**src/rtl/i2c_cfg_pkg.sv**
```systemverilog
// Shared types and constants for the I2C sensor-configuration sequencer.
// Optional readback verification is enabled by defining I2C_CFG_VERIFY_EN.
package i2c_cfg_pkg;

  typedef enum logic [2:0] {
    ST_IDLE,
    ST_FETCH,
    ST_WRITE,
    ST_DELAY,
    ST_NEXT,
    ST_DONE,
    ST_FAIL
`ifdef I2C_CFG_VERIFY_EN
    , ST_VERIFY
`endif
  } state_t;

  // LUT address value that turns an entry into a wait of <data> ticks
  localparam logic [15:0] DELAY_MARK_DEF = 16'hFFFF;

  // Registers that must not be read back after writing: soft reset
  // and stream enable change sensor state, so a readback is meaningless
  localparam int VERIFY_ADDR_W = 16;
  localparam int VERIFY_SKIP_N = 2;
  localparam logic [VERIFY_SKIP_N-1:0][VERIFY_ADDR_W-1:0] VERIFY_SKIP = {16'h0100, 16'h0103};

  // One LUT entry in its default 16-bit address / 8-bit data layout
  typedef struct packed {
    logic [15:0] addr;
    logic [7:0]  data;
  } cfg_entry_t;

  function automatic logic is_verify_skip(input logic [VERIFY_ADDR_W-1:0] addr);
    logic hit;
    hit = 1'b0;
    for (int i = 0; i < VERIFY_SKIP_N; i++) begin
      if (VERIFY_SKIP[i] == addr) hit = 1'b1;
    end
    return hit;
  endfunction

endpackage

```
**src/rtl/i2c_cfg_delay_timer.sv**
```systemverilog
// Delay timer for in-table wait entries: a prescaler of UNIT clocks per
// tick plus a tick counter. Loading a nonzero tick count starts it; o_expire
// is high in the final clock of the final tick, so the wait lasts exactly
// ticks*UNIT clocks after the load edge.
module i2c_cfg_delay_timer #(
  parameter int UNIT  = 50000,
  parameter int CNT_W = 8
) (
  input  logic             clk,
  input  logic             rst_n,
  input  logic             i_load,
  input  logic [CNT_W-1:0] i_ticks,
  output logic             o_expire
);

  localparam int PRE_W = (UNIT > 1) ? $clog2(UNIT) : 1;

  logic [PRE_W-1:0] r_pre;
  logic [CNT_W-1:0] r_ticks;
  logic             w_tick_end;

  assign w_tick_end = (r_pre == PRE_W'(UNIT - 1));
  assign o_expire   = (r_ticks == CNT_W'(1)) && w_tick_end;

  // Prescaler runs only while ticks remain; each wrap consumes one tick
  always_ff @(posedge clk or negedge rst_n) begin
    if (!rst_n) begin
      r_pre   <= '0;
      r_ticks <= '0;
    end else if (i_load) begin
      r_pre   <= '0;
      r_ticks <= i_ticks;
    end else if (r_ticks != '0) begin
      if (w_tick_end) begin
        r_pre   <= '0;
        r_ticks <= r_ticks - CNT_W'(1);
      end else begin
        r_pre <= r_pre + PRE_W'(1);
      end
    end
  end

endmodule

```
**src/rtl/i2c_cfg_sequencer.sv**
```systemverilog
// Walks a sensor-configuration LUT and issues one I2C register write per
// entry via a req/ack handshake, with in-table delays, NACK retry and error
// reporting. Define I2C_CFG_VERIFY_EN to read back each written register.
module i2c_cfg_sequencer
  import i2c_cfg_pkg::*;
#(
  parameter int                ADDR_W     = 16,
  parameter int                DATA_W     = 8,
  parameter int                INDEX_W    = 8,
  parameter logic [ADDR_W-1:0] DELAY_MARK = ADDR_W'(DELAY_MARK_DEF),
  parameter int                DELAY_UNIT = 50000,
  parameter int                RETRY_MAX  = 3
) (
  input  logic                     clk,
  input  logic                     rst_n,
  input  logic                     start,
  input  logic [INDEX_W-1:0]       lut_size,
  output logic [INDEX_W-1:0]       lut_index,
  input  logic [ADDR_W+DATA_W-1:0] lut_data,
  output logic                     i2c_req,
  output logic                     i2c_rw,
  output logic [ADDR_W-1:0]        i2c_addr,
  output logic [DATA_W-1:0]        i2c_wdata,
  input  logic                     i2c_ack,
  input  logic                     i2c_nack,
  input  logic [DATA_W-1:0]        i2c_rdata,
  output logic                     busy,
  output logic                     done,
  output logic                     error,
  output logic [INDEX_W-1:0]       err_index
);

  localparam int RETRY_W = (RETRY_MAX > 0) ? $clog2(RETRY_MAX + 1) : 1;

  state_t               r_state, w_state_nxt;
  logic [INDEX_W-1:0]   r_index, w_index_nxt;
  logic [ADDR_W-1:0]    r_addr, w_addr_nxt;
  logic [DATA_W-1:0]    r_data, w_data_nxt;
  logic                 r_req, w_req_nxt;
  logic [RETRY_W-1:0]   r_retry, w_retry_nxt;
  logic                 r_busy, w_busy_nxt;
  logic                 r_done, w_done_nxt;
  logic                 r_error, w_error_nxt;
  logic [INDEX_W-1:0]   r_err_index, w_err_index_nxt;

  logic [ADDR_W-1:0]    w_lut_addr;
  logic [DATA_W-1:0]    w_lut_data;
  logic                 w_is_delay;
  logic                 w_timer_load;
  logic                 w_delay_expire;
  logic                 w_retry_left;

  assign w_lut_addr   = lut_data[ADDR_W+DATA_W-1:DATA_W];
  assign w_lut_data   = lut_data[DATA_W-1:0];
  assign w_is_delay   = (w_lut_addr == DELAY_MARK);
  assign w_timer_load = (r_state == ST_FETCH) && w_is_delay;
  assign w_retry_left = (r_retry < RETRY_W'(RETRY_MAX));

`ifdef I2C_CFG_VERIFY_EN
  logic w_skip_verify;
  assign w_skip_verify = is_verify_skip(VERIFY_ADDR_W'(r_addr));
  assign i2c_rw        = (r_state == ST_VERIFY);
`else
  logic w_unused_rdata;
  assign w_unused_rdata = ^i2c_rdata;
  assign i2c_rw         = 1'b0;
`endif

  i2c_cfg_delay_timer #(
    .UNIT  (DELAY_UNIT),
    .CNT_W (DATA_W)
  ) u_delay_timer (
    .clk      (clk),
    .rst_n    (rst_n),
    .i_load   (w_timer_load),
    .i_ticks  (w_lut_data),
    .o_expire (w_delay_expire)
  );

  // Next-state and next-register logic; req drops for one clock after every
  // ack and is re-raised on the first clock of WRITE/VERIFY with req low
  always_comb begin
    w_state_nxt     = r_state;
    w_index_nxt     = r_index;
    w_addr_nxt      = r_addr;
    w_data_nxt      = r_data;
    w_req_nxt       = r_req;
    w_retry_nxt     = r_retry;
    w_busy_nxt      = r_busy;
    w_done_nxt      = r_done;
    w_error_nxt     = r_error;
    w_err_index_nxt = r_err_index;
    case (r_state)
      ST_IDLE: begin
        if (start) begin
          w_done_nxt      = 1'b0;
          w_error_nxt     = 1'b0;
          w_err_index_nxt = '0;
          w_index_nxt     = '0;
          w_busy_nxt      = 1'b1;
          w_state_nxt     = (lut_size == '0) ? ST_DONE : ST_FETCH;
        end
      end
      ST_FETCH: begin
        w_addr_nxt = w_lut_addr;
        w_data_nxt = w_lut_data;
        if (w_is_delay) begin
          w_state_nxt = (w_lut_data == '0) ? ST_NEXT : ST_DELAY;
        end else begin
          w_retry_nxt = '0;
          w_req_nxt   = 1'b1;
          w_state_nxt = ST_WRITE;
        end
      end
      ST_WRITE: begin
        if (!r_req) begin
          w_req_nxt = 1'b1;
        end else if (i2c_ack) begin
          w_req_nxt = 1'b0;
          if (!i2c_nack) begin
`ifdef I2C_CFG_VERIFY_EN
            w_state_nxt = w_skip_verify ? ST_NEXT : ST_VERIFY;
`else
            w_state_nxt = ST_NEXT;
`endif
          end else if (w_retry_left) begin
            w_retry_nxt = r_retry + RETRY_W'(1);
          end else begin
            w_state_nxt = ST_FAIL;
          end
        end
      end
`ifdef I2C_CFG_VERIFY_EN
      ST_VERIFY: begin
        if (!r_req) begin
          w_req_nxt = 1'b1;
        end else if (i2c_ack) begin
          w_req_nxt = 1'b0;
          if (!i2c_nack && (i2c_rdata == r_data)) begin
            w_state_nxt = ST_NEXT;
          end else if (w_retry_left) begin
            w_retry_nxt = r_retry + RETRY_W'(1);
            w_state_nxt = ST_WRITE;
          end else begin
            w_state_nxt = ST_FAIL;
          end
        end
      end
`endif
      ST_DELAY: begin
        if (w_delay_expire) w_state_nxt = ST_NEXT;
      end
      ST_NEXT: begin
        if (r_index == (lut_size - INDEX_W'(1))) begin
          w_state_nxt = ST_DONE;
        end else begin
          w_index_nxt = r_index + INDEX_W'(1);
          w_state_nxt = ST_FETCH;
        end
      end
      ST_DONE: begin
        w_done_nxt  = 1'b1;
        w_busy_nxt  = 1'b0;
        w_state_nxt = ST_IDLE;
      end
      ST_FAIL: begin
        w_error_nxt     = 1'b1;
        w_err_index_nxt = r_index;
        w_busy_nxt      = 1'b0;
        w_state_nxt     = ST_IDLE;
      end
      default: begin
        w_req_nxt   = 1'b0;
        w_busy_nxt  = 1'b0;
        w_state_nxt = ST_IDLE;
      end
    endcase
  end

  // State and datapath registers; reset abandons any pass in flight
  always_ff @(posedge clk or negedge rst_n) begin
    if (!rst_n) begin
      r_state     <= ST_IDLE;
      r_index     <= '0;
      r_addr      <= '0;
      r_data      <= '0;
      r_req       <= 1'b0;
      r_retry     <= '0;
      r_busy      <= 1'b0;
      r_done      <= 1'b0;
      r_error     <= 1'b0;
      r_err_index <= '0;
    end else begin
      r_state     <= w_state_nxt;
      r_index     <= w_index_nxt;
      r_addr      <= w_addr_nxt;
      r_data      <= w_data_nxt;
      r_req       <= w_req_nxt;
      r_retry     <= w_retry_nxt;
      r_busy      <= w_busy_nxt;
      r_done      <= w_done_nxt;
      r_error     <= w_error_nxt;
      r_err_index <= w_err_index_nxt;
    end
  end

  assign lut_index = r_index;
  assign i2c_req   = r_req;
  assign i2c_addr  = r_addr;
  assign i2c_wdata = r_data;
  assign busy      = r_busy;
  assign done      = r_done;
  assign error     = r_error;
  assign err_index = r_err_index;

endmodule

```
**config.mk**
```make
export PLATFORM = ihp-sg13g2
export DESIGN_NAME = i2c_cfg_sequencer
export DESIGN_NICKNAME = d
export VERILOG_FILES = /design/src/rtl/i2c_cfg_pkg.sv /design/src/rtl/i2c_cfg_delay_timer.sv /design/src/rtl/i2c_cfg_sequencer.sv
export SDC_FILE = /design/constraint.sdc
export NUM_CORES = 1
export LEC_CHECK = 0
export ABC_AREA = 1
export BUFFER_PORTS_ARGS = -buffer_cell sg13g2_buf_2
export CAP_MARGIN = 0
export CORE_ASPECT_RATIO = 2
export CORE_UTILIZATION = 50
export DETAILED_ROUTE_END_ITERATION = 12
export GPL_ROUTABILITY_DRIVEN = 0
export PLACE_DENSITY = 0.77
export SETUP_SLACK_MARGIN = 0.3
export SLEW_MARGIN = 10
export SYNTH_ARGS = -nofsm -noshare
export SYNTH_HDL_FRONTEND = slang
export SYNTH_HIERARCHICAL = 1
export SYNTH_SLANG_ARGS = --single-unit
```
**constraint.sdc**
```tcl
create_clock -name clk -period 1.3 [get_ports clk]
set_input_delay 0.065 -clock clk [delete_from_list [all_inputs] [get_ports clk]]
set_output_delay 0.065 -clock clk [all_outputs]
set_load 0.01 [all_outputs]
```
Word level (Yosys, flattened, before mapping)
Cells that the tools add are included.
{"block": "classes", "n_lt_le_gt_ge": 1, "reduce_logical": 22, "eq_ne": 19, "bitwise_logic": 2, "mux": 36, "add_sub_neg": 5}
{"operator": "2-to-1 mux 16 bit", "n": 3}
{"operator": "2-to-1 mux 8 bit", "n": 5}
{"operator": "== test 16 bit (second input constant)", "n": 2}
{"operator": "case mux 8 bit (2 select lines)", "n": 2}
{"operator": "2-to-1 mux 3 bit", "n": 10}
{"operator": "adder 16 x 1 -> 16 bit (second input constant)", "n": 1}
{"operator": "logical NOT 8 bit", "n": 2}
{"operator": "subtractor 8 x 1 -> 8 bit (second input constant)", "n": 2}
{"operator": "case mux 3 bit (5 select lines)", "n": 1}
{"operator": "!= test 2 bit (second input constant)", "n": 7}
{"operator": "nonzero test 2 bit", "n": 6}
{"operator": "2-to-1 mux 2 bit", "n": 5}
{"operator": "AND reduction 2 bit", "n": 5}
{"operator": "== test 3 bit (second input constant)", "n": 3}
{"operator": "adder 8 x 1 -> 8 bit (second input constant)", "n": 1}
{"operator": "== test 8 x 1 -> 1 bit (second input constant)", "n": 1}
{"operator": "== test 8 bit", "n": 1}
{"operator": "nonzero test 8 bit", "n": 1}
{"operator": "== test 3 x 2 -> 1 bit (second input constant)", "n": 2}
{"operator": "case mux 1 bit (2 select lines)", "n": 3}
{"operator": "AND reduction 6 bit", "n": 1}
{"operator": "2-to-1 mux 1 bit", "n": 5}
{"operator": "AND reduction 5 bit", "n": 1}
{"operator": "OR reduction 5 bit", "n": 1}
{"operator": "12 further kinds", "n": 14}
{"block": "totals", "regBits": 73, "in_bits": 45, "word_cells": 97, "out_inout_bits": 45}

Depth between registers and ports, before layout
Gate-level depths: netlist of the first run.
{"block": "depth", "word_depth": 6, "ltp_mapped": 15}

Cells and area by module
The synthesis of the first run kept the hierarchy.
{"mod": "i2c_cfg_sequencer", "cells_each": 296, "area_each_um2": 4595.8, "n_inst": 1}
{"mod": "i2c_cfg_delay_timer", "cells_each": 170, "area_each_um2": 2402.2, "n_inst": 1}

Worst setup path before layout of the first run
OpenSTA, ideal clock, no wires.
{"block": "synth_path", "path_kind": "reg-to-reg", "from": "register r_state[0]", "to": "register u_delay_timer.r_pre[15]", "stages_incl_launch_ff": 15, "path_buffers": 1, "path_slack_ns": -0.137, "arrival_ns": 1.317, "cell_sequence": "dfrbpq_1 -> inv_1 -> nor2_1 -> nand2_1 -> inv_1 -> nand2_1 -> inv_1 -> buf_2 -> inv_1 -> nand2_2 -> inv_1 -> nor3_2 -> nand3_1 -> nand2b_1 -> nor2b_1"}
{"block": "synth_between", "elab_chain_len": 3}
{"item": "start: declaration", "line": "i2c_cfg_sequencer.sv:35", "rtl": "state_t r_state, w_state_nxt;"}
{"item": "start signal: assignment", "line": "i2c_cfg_sequencer.sv:194", "rtl": "r_state <= w_state_nxt;"}
{"item": "== test 3 x 1 -> 1 bit (*)", "line": "i2c_cfg_sequencer.sv:56", "rtl": "assign w_timer_load = (r_state == ST_FETCH) && w_is_delay;"}
{"item": "logical AND 1 bit (*)", "line": "i2c_cfg_sequencer.sv:56"}
{"item": "named net w_timer_load", "line": "i2c_cfg_sequencer.sv:49", "rtl": "logic w_timer_load;"}
{"item": "2-to-1 mux 16 bit / nonzero test 2 bit (equally long branches)"}
{"item": "end signal: assignment", "line": "i2c_cfg_delay_timer.sv:38", "rtl": "r_pre <= r_pre + PRE_W'(1);"}
{"item": "end: declaration", "line": "i2c_cfg_delay_timer.sv:18", "rtl": "logic [PRE_W-1:0] r_pre;"}
Mark *: on every way through the listed nets, which the timed path passes. The rest lies on a longest branch.
A chain may end at the register's enable or synchronous reset.

Worst setup path after layout of the first run
{"block": "layout_path", "from": "register u_delay_timer.r_pre[3]", "to": "register u_delay_timer.r_pre[13]"}
{"block": "layout_between", "elab_chain_len": 4}
{"item": "adder 16 x 1 -> 16 bit / == test 16 bit (equally long branches)", "line": "i2c_cfg_delay_timer.sv:38, i2c_cfg_delay_timer.sv:22"}
{"item": "2-to-1 mux 16 bit (*)", "line": "i2c_cfg_delay_timer.sv:34", "rtl": "if (w_tick_end) begin"}
{"item": "2-to-1 mux 16 bit (*)", "line": "i2c_cfg_delay_timer.sv:33", "rtl": "end else if (r_ticks != '0) begin"}
{"item": "2-to-1 mux 16 bit (*)", "line": "i2c_cfg_delay_timer.sv:30", "rtl": "end else if (i_load) begin"}
Every way passes the cells marked *; elsewhere a longest branch is shown, timed or not. The select of a mux whose other input is x is not followed.

==> flow_summary_export.csv, run 1 <==
group,metric,value,unit
outcome,status,"finished with violations",
outcome,violations,"max-fanout violations, negative setup slack",
synth,syn_area_per_cell,15.0,µm²
timing,maxSlewHeadroom,0.884,
synth,ys_seq_elements,73,
floorplanning,initial_core_util,0.518,
critical_path,crit_type,"reg -> reg",
timing,drv_fanout,1,
critical_path,crit_buf_inv,3,
timing,hold_violations,0,
timing,drv_slew,0,
grt,grt_pass1_wl,29900,µm
critical_path,cp_data_required_time,1480,ps
synth,synth_area_leader_cell,"dfrbpq_1",
drt,vias,4680,
critical_path,crit_fanout,5,
run,max_cap_violations,0,
grt,grt-ovfl-total,0,
clock_network,ctsHtreeMaxLevel,4,
critical_path,slowest_stage,"nor3_2",
critical_path,setup.worst_path.start_class,"flop",
clock_network,cts_tree,"built",
floorplanning,die_h,202,µm
drt,detail-route-antenna-nets,0,
critical_path,crit_path_end_kind,"flop",
timing,tns,-304,ps
synth,synthTopCellsByCount,"92 x nand2_1, 73 x dfrbpq_1, 64 x inv_1, 51 x nor2_1, 29 x o21ai_1",
finish,diodes,0,
grt,grt_pass1_vias,4105,
drt,drt_iter0_markers,477,
synth,synthMostInstantiatedCell,"nand2_1",
power_and_ir_drop,ir_worst_vdd,0.0130,V
clock_network,cts_made_buffers,17,
timing,setup_slack,-49.9,ps
hold_path,hold_class,"in -> reg",
finish,area_growth,52.9,%
drt,dr.pass1.iters,5,
clock_network,cts.path.max_buffers,2,
power_and_ir_drop,powerDensity,835,nW/µm²
synth,syn-instance-count,466,
floorplanning,core_region_area,13500,µm²
critical_path,slowest_delay,200,ps
timing,rsz0062_at_grt,"yes",
timing,worstMarginPinSlew,291,ps
drt,route.detailed.drc,0,
floorplanning,taps,0,
timing,fin_skew,6.55,ps
grt,antenna_found_initial,0,
timing,finalSetupViolations,13,
floorplanning,rows,43,
floorplanning,die_area,24000,µm²
grt,metal2_usage,0.356,
synth,yosysWarnings,4,
clock_network,clock_latency,300,ps
clock_network,clk_pin_slew,30,ps
placement,dp_hpwl,12600,µm
clock_network,cts.sink_count,73,
synth,synth_area_leaders,"dfrbpq_1 51%, nand2_1 9.5%, mux2_1 5.4%",
timing,timing.hold.ws,17.9,ps
critical_path,arrival,1530,ps
synth,mappedNetlistArea,7000,µm²
grt,metal3_usage,0.117,
grt,top_usage_layer,"Metal2",
synth,synth.top_cell.area_share,0.511,
synth,synth_ff_type,"dfrbpq_1",
critical_path,crit_top_cell,"nor3_2",
power_and_ir_drop,p_leak,292,nW
timing,fmax,0.741,GHz
drt,routed_via_density,6.44,
drt,wl,21800,µm
grt,grt_max_degree,17,
timing,fin_crit_sh,1.04,
clock_network,root_buffer,"buf_8",
critical_path,cpLargestDelayFamily,"simple AND/OR/NAND/NOR gates",
synth,yosysUniqueCellTypes,29,
synth,syn-num-nets,511,
finish,drive_gt1_frac,0.366,
drt,routedWlPerCell,30.0,µm
placement,portBuffers,80,
floorplanning,io_pins,90,
finish,finalCoreUtilization,0.793,
critical_path,path_cells,"inv_2 > nor3_2 > buf_2 > nand4_1 > buf_4 > nor3_2 > nand3_1 > nand2_1 > nor2b_2",
finish,finalNetCount,760,
synth,ys_seq_area_frac,0.511,
timing,min_period,1350,ps
grt,track_usage,0.115,
grt,globalRoutemetal4Util,0.0178,
floorplanning,die_x,119,µm
==> final cells by class <==
cell class,count,area (µm²)
Multi-Input combinational cell,319,3350
Inverter,65,423
Clock buffer,24,800
Sequential cell,73,3610
Tie cell,1,7.26
Fill cell,458,2800
Clock inverter,7,38.1
Timing Repair Buffer,238,2480
==> cells by family (layout without fill, tap and decap cells) <==
kind of cell | Yosys count | in the layout | share of synthesized area
muxes | 21 | 21 | 0.0544
buffers and inverters | 73 | 334 | 0.0596
other | 1 | 1 | 0.00104
AOI/OAI and AO/OA | 54 | 54 | 0.0734
xor gates and xnor gates | 9 | 9 | 0.0187
and+or+nand+nor | 235 | 235 | 0.282
DFF | 73 | 73 | 0.511
==> sequential cells by signal, indices dropped and copies added (netlist names) <==
signal                 cells
busy                       1
done                       1
err_index                  8
error                      1
i2c_addr                  16
i2c_req                    1
i2c_wdata                  8
lut_index                  8
r_retry                    2
r_state                    3
u_delay_timer/r_pre       16
u_delay_timer/r_ticks      8
==> what timing repair did <==
action                                  CTS  global route
resized for setup                        92            61
setup buffers                            46            22
cloned                                    0             0
hold buffers                             24             0
endpoints found under the setup margin   66            58
pin swaps                                31            30
endpoints found under the hold margin    26             0
==> tightest hold or removal path, stage by stage <==
cell	delay [ps]
buf_2	70
nor2_1	60
a21oi_1	50
==> cells in the final DEF (no fill, tap or decap), types with 2 or more instances in the layout <==
cell,instances
a21oi_1,11
nor2_1,25
nand2b_1,3
dfrbpq_1,56
nor2b_2,3
nand2_2,42
buf_1,105
buf_2,91
a21o_1,3
buf_8,15
nand3_1,28
o21ai_1,29
inv_4,7
buf_4,9
nand2_1,56
nor4_1,4
a21oi_2,6
dlygate4sd3_1,24
nand4_1,10
nor3_2,15
nor2_2,30
inv_1,54
dfrbpq_2,17
xnor2_1,7
xor2_1,2
inv_2,10
buf_16,18
nor3_1,14
mux2_1,21
a22oi_1,4
==> where the power goes <==
group | internal, mW | total [mW] | switching [mW]
combinational | 1.03 | 2.16 | 1.13
sequential | 3.79 | 4.03 | 0.239
clock | 1.92 | 2.75 | 0.833
==> per-stage QoR <==
step | power [mW] | instance area, µm² | setup slack (ps) | cells
finish | 8.94 | 10700 | -49.9 | 727
global route | 9.23 | 10700 | -105 | 727
CTS | 8.61 | 10200 | 41.1 | 705
detailed placement | 5.64 | 8230 | -75.6 | 604
global placement | 5.57 | 8230 | -27.9 | 604
floorplan | 4.87 | 7090 | 68.3 | 466
==> per-layer routing <==
layer | wire [µm] | share of wire | vias to the layer above
Metal1 | - | - | 2111
Metal2 | 11800 | 0.54 | 2165
Metal3 | 6440 | 0.30 | 400
Metal4 | 3600 | 0.16 | 4
Metal5 | 3 | 0.00014 | -
==> path summary, 6_finish.rpt <==
path | startpoint | end | slack [ps] | depth (start not counted)
max | u_delay_timer/r_pre[3] | u_delay_timer/r_pre[13] | -50 | 9
min in group asynchronous | rst_n | i2c_addr[14] | 380 | 2
max reg2reg | u_delay_timer/r_pre[3] | u_delay_timer/r_pre[13] | -50 | 9
max in group asynchronous | rst_n | i2c_addr[7] | 430 | 4
min | start | r_state[1] | 20 | 3
min reg2reg | err_index[4] | err_index[4] | 300 | 2
Power figures use the tool's default switching activity.
==> run 2: changes to the inputs <==
--- a/config.mk
+++ b/config.mk
@@ -5,7 +5,7 @@
 export SDC_FILE = /design/constraint.sdc
 export NUM_CORES = 1
 export LEC_CHECK = 0
-export ABC_AREA = 1
+export ABC_AREA = 0
 export BUFFER_PORTS_ARGS = -buffer_cell sg13g2_buf_2
 export CAP_MARGIN = 0
 export CORE_ASPECT_RATIO = 2
==> flow_summary_export.csv, run 2 <==
group,metric,value,unit
outcome,status,"finished with violations",
floorplanning,taps,0,
floorplanning,die_area,24500,µm²
timing,rsz0062_at_grt,"yes",
floorplanning,rows,44,
synth,syn_area_per_cell,17.1,µm²
power_and_ir_drop,p_leak,341,nW
synth,synthTopCellsByCount,"73 x dfrbpq_1, 49 x nor2_1, 32 x mux2_1, 28 x nand2_1, 28 x o21ai_1",
clock_network,cts_tree,"built",
hold_path,hold_class,"in -> reg",
run,max_cap_violations,0,
drt,vias,4167,
drt,routed_via_density,6.57,
clock_network,cts_made_buffers,17,
placement,pre_cts_slack,-31.8,ps
drt,dr.pass1.iters,5,
drt,wl_metal4,1850,µm
critical_path,cp_data_required_time,1460,ps
synth,mappedNetlistArea,7200,µm²
synth,synth_area_leaders,"dfrbpq_1 50%, mux2_1 8.1%, nor2_1 4.9%",
finish,finalNetCount,666,
timing,fmax,0.761,GHz
synth,syn-instance-count,422,
timing,hold_violations,0,
finish,area_growth,39.1,%
timing,setup_slack,-13.7,ps
critical_path,crit_type,"reg -> reg",
timing,worstMarginPinSlew,277,ps
power_and_ir_drop,power.total,9.06,mW
finish,diodes,0,
synth,synth.top_cell.area_share,0.496,
grt,antenna_found_initial,0,
drt,route.detailed.drc,0,
placement,dp_hpwl,13400,µm
synth,syn-num-nets,467,
timing,drv_slew,0,
critical_path,arrival,1470,ps
timing,finalSetupViolations,1,
finish,final_common_cell,"buf_2",
floorplanning,die_x,120,µm
grt,grt_max_degree,17,
clock_network,cts.sink_count,73,
timing,tns,-13.7,ps
floorplanning,initial_core_util,0.513,
finish,mostFrequentLayoutCells,"93 x buf_2, 78 x buf_1, 59 x dfrbpq_1",
synth,synth_ff_type,"dfrbpq_1",
finish,drive_gt1_frac,0.278,
power_and_ir_drop,powerDensity,904,nW/µm²
grt,grt_pass1_vias,3741,
drt,detail-route-antenna-nets,0,
clock_network,clock_latency,300,ps
synth,synthMostInstantiatedCell,"dfrbpq_1",
outcome,violations,"max-fanout violations, negative setup slack",
clock_network,ctsHtreeMaxLevel,4,
critical_path,crit_fanout,5,
synth,ys_seq_elements,73,
drt,metal2_length,10600,µm
clock_network,clk_pin_slew,30,ps
critical_path,crit_path_end_kind,"flop",
drt,drt_iter0_markers,352,
clock_network,cts.path.max_buffers,2,
placement,portBuffers,80,
synth,yosysWarnings,4,
timing,min_period,1310,ps
clock_network,root_buffer,"buf_8",
timing,timing.hold.ws,18.8,ps
drt,wl_metal3,5980,µm
floorplanning,io_pins,90,
grt,grt_pass1_wl,27100,µm
critical_path,setup.worst_path.start_class,"flop",
synth,synth_area_leader_cell,"dfrbpq_1",
placement,place_inst,546,
finish,nFillCells,600,
timing,drv_fanout,1,
power_and_ir_drop,ir_worst_vdd,0.00708,V
synth,yosysUniqueCellTypes,36,
floorplanning,core_region_area,14100,µm²
grt,track_usage,0.101,
drt,routedWlPerCell,29.0,µm
timing,maxSlewHeadroom,0.890,
finish,finalNonFillerCells,634,
timing,fin_crit_sh,1.01,
floorplanning,die_h,205,µm
drt,wl,18400,µm
timing,fin_skew,7.44,ps
synth,ys_seq_area_frac,0.496,
grt,grt-ovfl-total,0,
## run 2: cell types whose count changed in the layout (fill, tap and decap cells not counted), moves of 16 or more
| cell | change |
|---|---|
| inv_1 | -30 |
| buf_1 | -27 |
| nand2_2 | -38 |
| nor2_1 | +16 |
| nand2_1 | -31 |
| nor2_2 | -21 |
## run 2: metal layers
layer,GRT usage,vias to the layer above,part of all wire
Metal4,0.0122,0,0.10
Metal3,0.117,243,0.32
Metal2,0.296,1953,0.57
Metal5,0,-,0
Metal1,-,1971,-
## run 2: layout make-up
cell class,count,area [µm²],area share
tie,1,7.26,0.000725
timing repair buffer,200,2000,0.199
inverter,20,129,0.0129
clock buffer,25,807,0.0806
clock inverter,7,38.1,0.00380
sequential,73,3600,0.360
multi-input combinational,308,3440,0.343
## run 2: metrics by stage
stage           util  area (µm²)
6_report       0.713       10000
3_3_place_gp   0.590        8280
5_1_grt        0.713       10000
2_1_floorplan      -        7320
3_5_place_dp   0.590        8280
4_1_cts        0.699        9820
## run 2: cell families (layout without fill, tap and decap cells)
group	Yosys count	after routing	synth area share
AO/OA/AOI/OAI	60	60	0.0813
buffers and inverters	40	252	0.0441
XOR/XNOR	25	25	0.0504
flip-flops	73	73	0.496
other	1	1	0.00101
multiplexers	32	32	0.0806
AND/OR/NAND/NOR	191	191	0.246
## run 2: repair_timing
action,CTS,global route
hold buffers,24,0
pin swaps,25,25
endpoints found under the setup margin,65,65
hold endpoints to repair,32,0
gates resized for setup,35,21
setup buffers,21,11
## run 2: critical path, stage by stage (launching register included)
cell and delay, ps:
dfrbpq_2 210, xnor2_1 120, buf_1 100, nand4_1 120
o21ai_1 70, nand3_1 90, buf_4 100, buf_4 80
buf_8 70, o21ai_1 110, nand3_1 110
## run 2: path summary, 6_finish.rpt
check                           slack, ps    startpoint  depth (start not counted)                        to
worst max-delay path                  -10  lut_index[3]                         10              lut_index[5]
worst min-delay path                   20   lut_data[5]                          3  u_delay_timer/r_ticks[5]
worst max register to register        -10  lut_index[3]                         10              lut_index[5]
min in group asynchronous             350         rst_n                          2              lut_index[1]
worst min register to register        300         error                          2                     error
max in group asynchronous             490         rst_n                          4   u_delay_timer/r_pre[14]
## run 2: where the power goes
part	internal (mW)	switching, mW	total (mW)
clock network	1.92	0.792	2.72
logic	1.09	1.03	2.12
registers	3.91	0.309	4.22
==> run 3: changes to the inputs <==
==> constraint.sdc (replaced) <==
create_clock -name clk -period 1.3 [get_ports clk]
set_input_delay 0.065 -clock clk [delete_from_list [all_inputs] [get_ports clk]]
set_output_delay 0.065 -clock clk [all_outputs]
set_load 0.05 [all_outputs]
==> flow_summary_export.csv, run 3 (synthesized netlist as in run 2, its figures left out) <==
group,metric,value,unit
drt,dr.pass1.iters,4,
floorplanning,core_region_area,14100,µm²
clock_network,root_buffer,"buf_8",
power_and_ir_drop,p_clk_frac,0.276,
timing,rsz0062_at_grt,"yes",
clock_network,ctsHtreeMaxLevel,4,
timing,drv_fanout,1,
critical_path,slowest_stage,"or4_1",
clock_network,clock_latency,290,ps
power_and_ir_drop,pwr-share-comb,0.295,
power_and_ir_drop,powerDensity,986,nW/µm²
power_and_ir_drop,switchingPower,2.90,mW
critical_path,crit_type,"reg -> reg",
timing,min_period,1240,ps
floorplanning,die_h,205,µm
clock_network,cts.path.max_buffers,2,
floorplanning,initial_core_util,0.513,
clock_network,cts.sink_count,73,
placement,place_inst,549,
drt,wl,16800,µm
finish,drive_gt1_frac,0.274,
timing,setup_slack,63.8,ps
clock_network,cts_made_buffers,17,
hold_path,hold_class,"in -> async",
timing,fin_skew,6.14,ps
timing,drv_slew,0,
finish,mostFrequentLayoutCells,"90 x buf_2, 75 x buf_1, 53 x dfrbpq_1",
timing,fmax,0.809,GHz
drt,wl_metal4,1260,µm
drt,routed_via_density,6.30,
critical_path,slowest_delay,210,ps
critical_path,setup.worst_path.start_class,"flop",
critical_path,crit_path_end_kind,"flop",
power_and_ir_drop,power.total,9.86,mW
floorplanning,taps,0,
grt,grt_pass1_wl,25800,µm
placement,portBuffers,80,
placement,pre_cts_slack,-34.3,ps
drt,wl_metal3,5550,µm
grt,grt-ovfl-total,0,
timing,worstMarginPinSlew,465,ps
floorplanning,rows,44,
critical_path,rrSetupSlack,60,ps
power_and_ir_drop,p_seq_frac,0.429,
finish,finalNetCount,664,
outcome,violations,"max-fanout violations",
drt,metal2_length,9930,µm
finish,diodes,0,
power_and_ir_drop,p_leak,344,nW
placement,dp_hpwl,12400,µm
critical_path,arrival,1410,ps
run,max_cap_violations,0,
floorplanning,die_x,120,µm
outcome,status,"finished with violations",
grt,track_usage,0.0957,
grt,antenna_found_initial,0,
critical_path,cp_data_required_time,1470,ps
timing,hold_violations,0,
power_and_ir_drop,ir_worst_vdd,0.0245,V
power_and_ir_drop,p_int,6.96,mW
drt,routedWlPerCell,26.6,µm
timing,timing.hold.ws,25.2,ps
floorplanning,die_area,24500,µm²
timing,maxSlewHeadroom,0.815,
floorplanning,io_pins,90,
critical_path,path_cells,"or4_1 > nor4_2 > nand2_2 > nor3_2 > or2_1 > a21oi_2 > mux2_1",
drt,topRoutingLayerUsed,"Metal5",
finish,area_growth,38.9,%
grt,grt_max_degree,17,
timing,finalSetupViolations,0,
drt,vias,3979,
drt,route.detailed.drc,0,
finish,final_common_cell,"buf_2",
drt,drt_iter0_markers,275,
grt,grt_pass1_vias,3803,
clock_network,clk_pin_slew,30,ps
power_and_ir_drop,swShare,0.294,
finish,finalNonFillerCells,632,
critical_path,crit_fanout,3,
drt,detail-route-antenna-nets,0,
timing,fin_crit_sh,0.951,
clock_network,cts_tree,"built",
run 3: cell count changes in the layout (fill, tap and decap cells not counted), moves of 3 or more:
cell,previous run,this run
buf_1,78,75
buf_2,93,90
dfrbpq_1,59,53
dfrbpq_2,14,20
nor2_1,41,46
nor2_2,9,4
run 3: power by group through the flow:
stage	clock network (mW)	registers, mW	logic, mW
after CTS	2.74	4.22	2.88
final	2.72	4.23	2.91
after detailed placement	0	4.24	2.74
after global placement	0	4.22	2.69
after floorplan	0	5.08	1.08
after global routing	2.84	4.28	3.10
run 3: critical path: cells and delay by family, from the launching register on:
family          cells  cell delay, ps
compound gates      1              70
simple gates        5             720
flops               1             170
mux                 1             150
run 3: final cells by class:
| cell class | instances | area [µm²] |
|---|---|---|
| flip-flops and latches | 73 | 3610 |
| tie cells | 1 | 7.26 |
| multi-input cells | 308 | 3400 |
| repair buffers | 198 | 2020 |
| clock buffers | 25 | 807 |
| inverters | 20 | 125 |
| fillers | 592 | 4050 |
| clock inverters | 7 | 38.1 |
run 3: final timing paths:
| path | to | start | depth (start not counted) |
|---|---|---|---|
| max | r_state[0] | u_delay_timer/r_pre[13] | 7 |
| min | i2c_addr[15] | rst_n | 1 |
| max reg2reg | r_state[0] | u_delay_timer/r_pre[13] | 7 |
| min reg2reg | error | error | 2 |
| max in group asynchronous | i2c_wdata[1] | rst_n | 3 |
| min in group clk | done | start | 4 |
run 3: timing repair:
action,CTS,global route
endpoints found under the hold margin,33,0
setup endpoints to repair,66,59
hold buffers,25,0
setup buffers,21,5
pin swaps,29,17
resized for setup,31,15
run 3: through the flow:
stage               TNS (ps)  utilization  instance area, µm²
floorplan                  0            -                7360
global placement           0        0.595                8360
detailed placement      -107        0.595                8360
CTS                        0        0.705                9910
global route            -450        0.712               10000
finish                     0        0.712               10000
run 3: layer usage:
| metal | GRT usage | up-vias |
|---|---|---|
| Metal1 | - | 1957 |
| Metal2 | 0.286 | 1802 |
| Metal3 | 0.111 | 209 |
| Metal4 | 0.00562 | 11 |
| Metal5 | 0 | - |
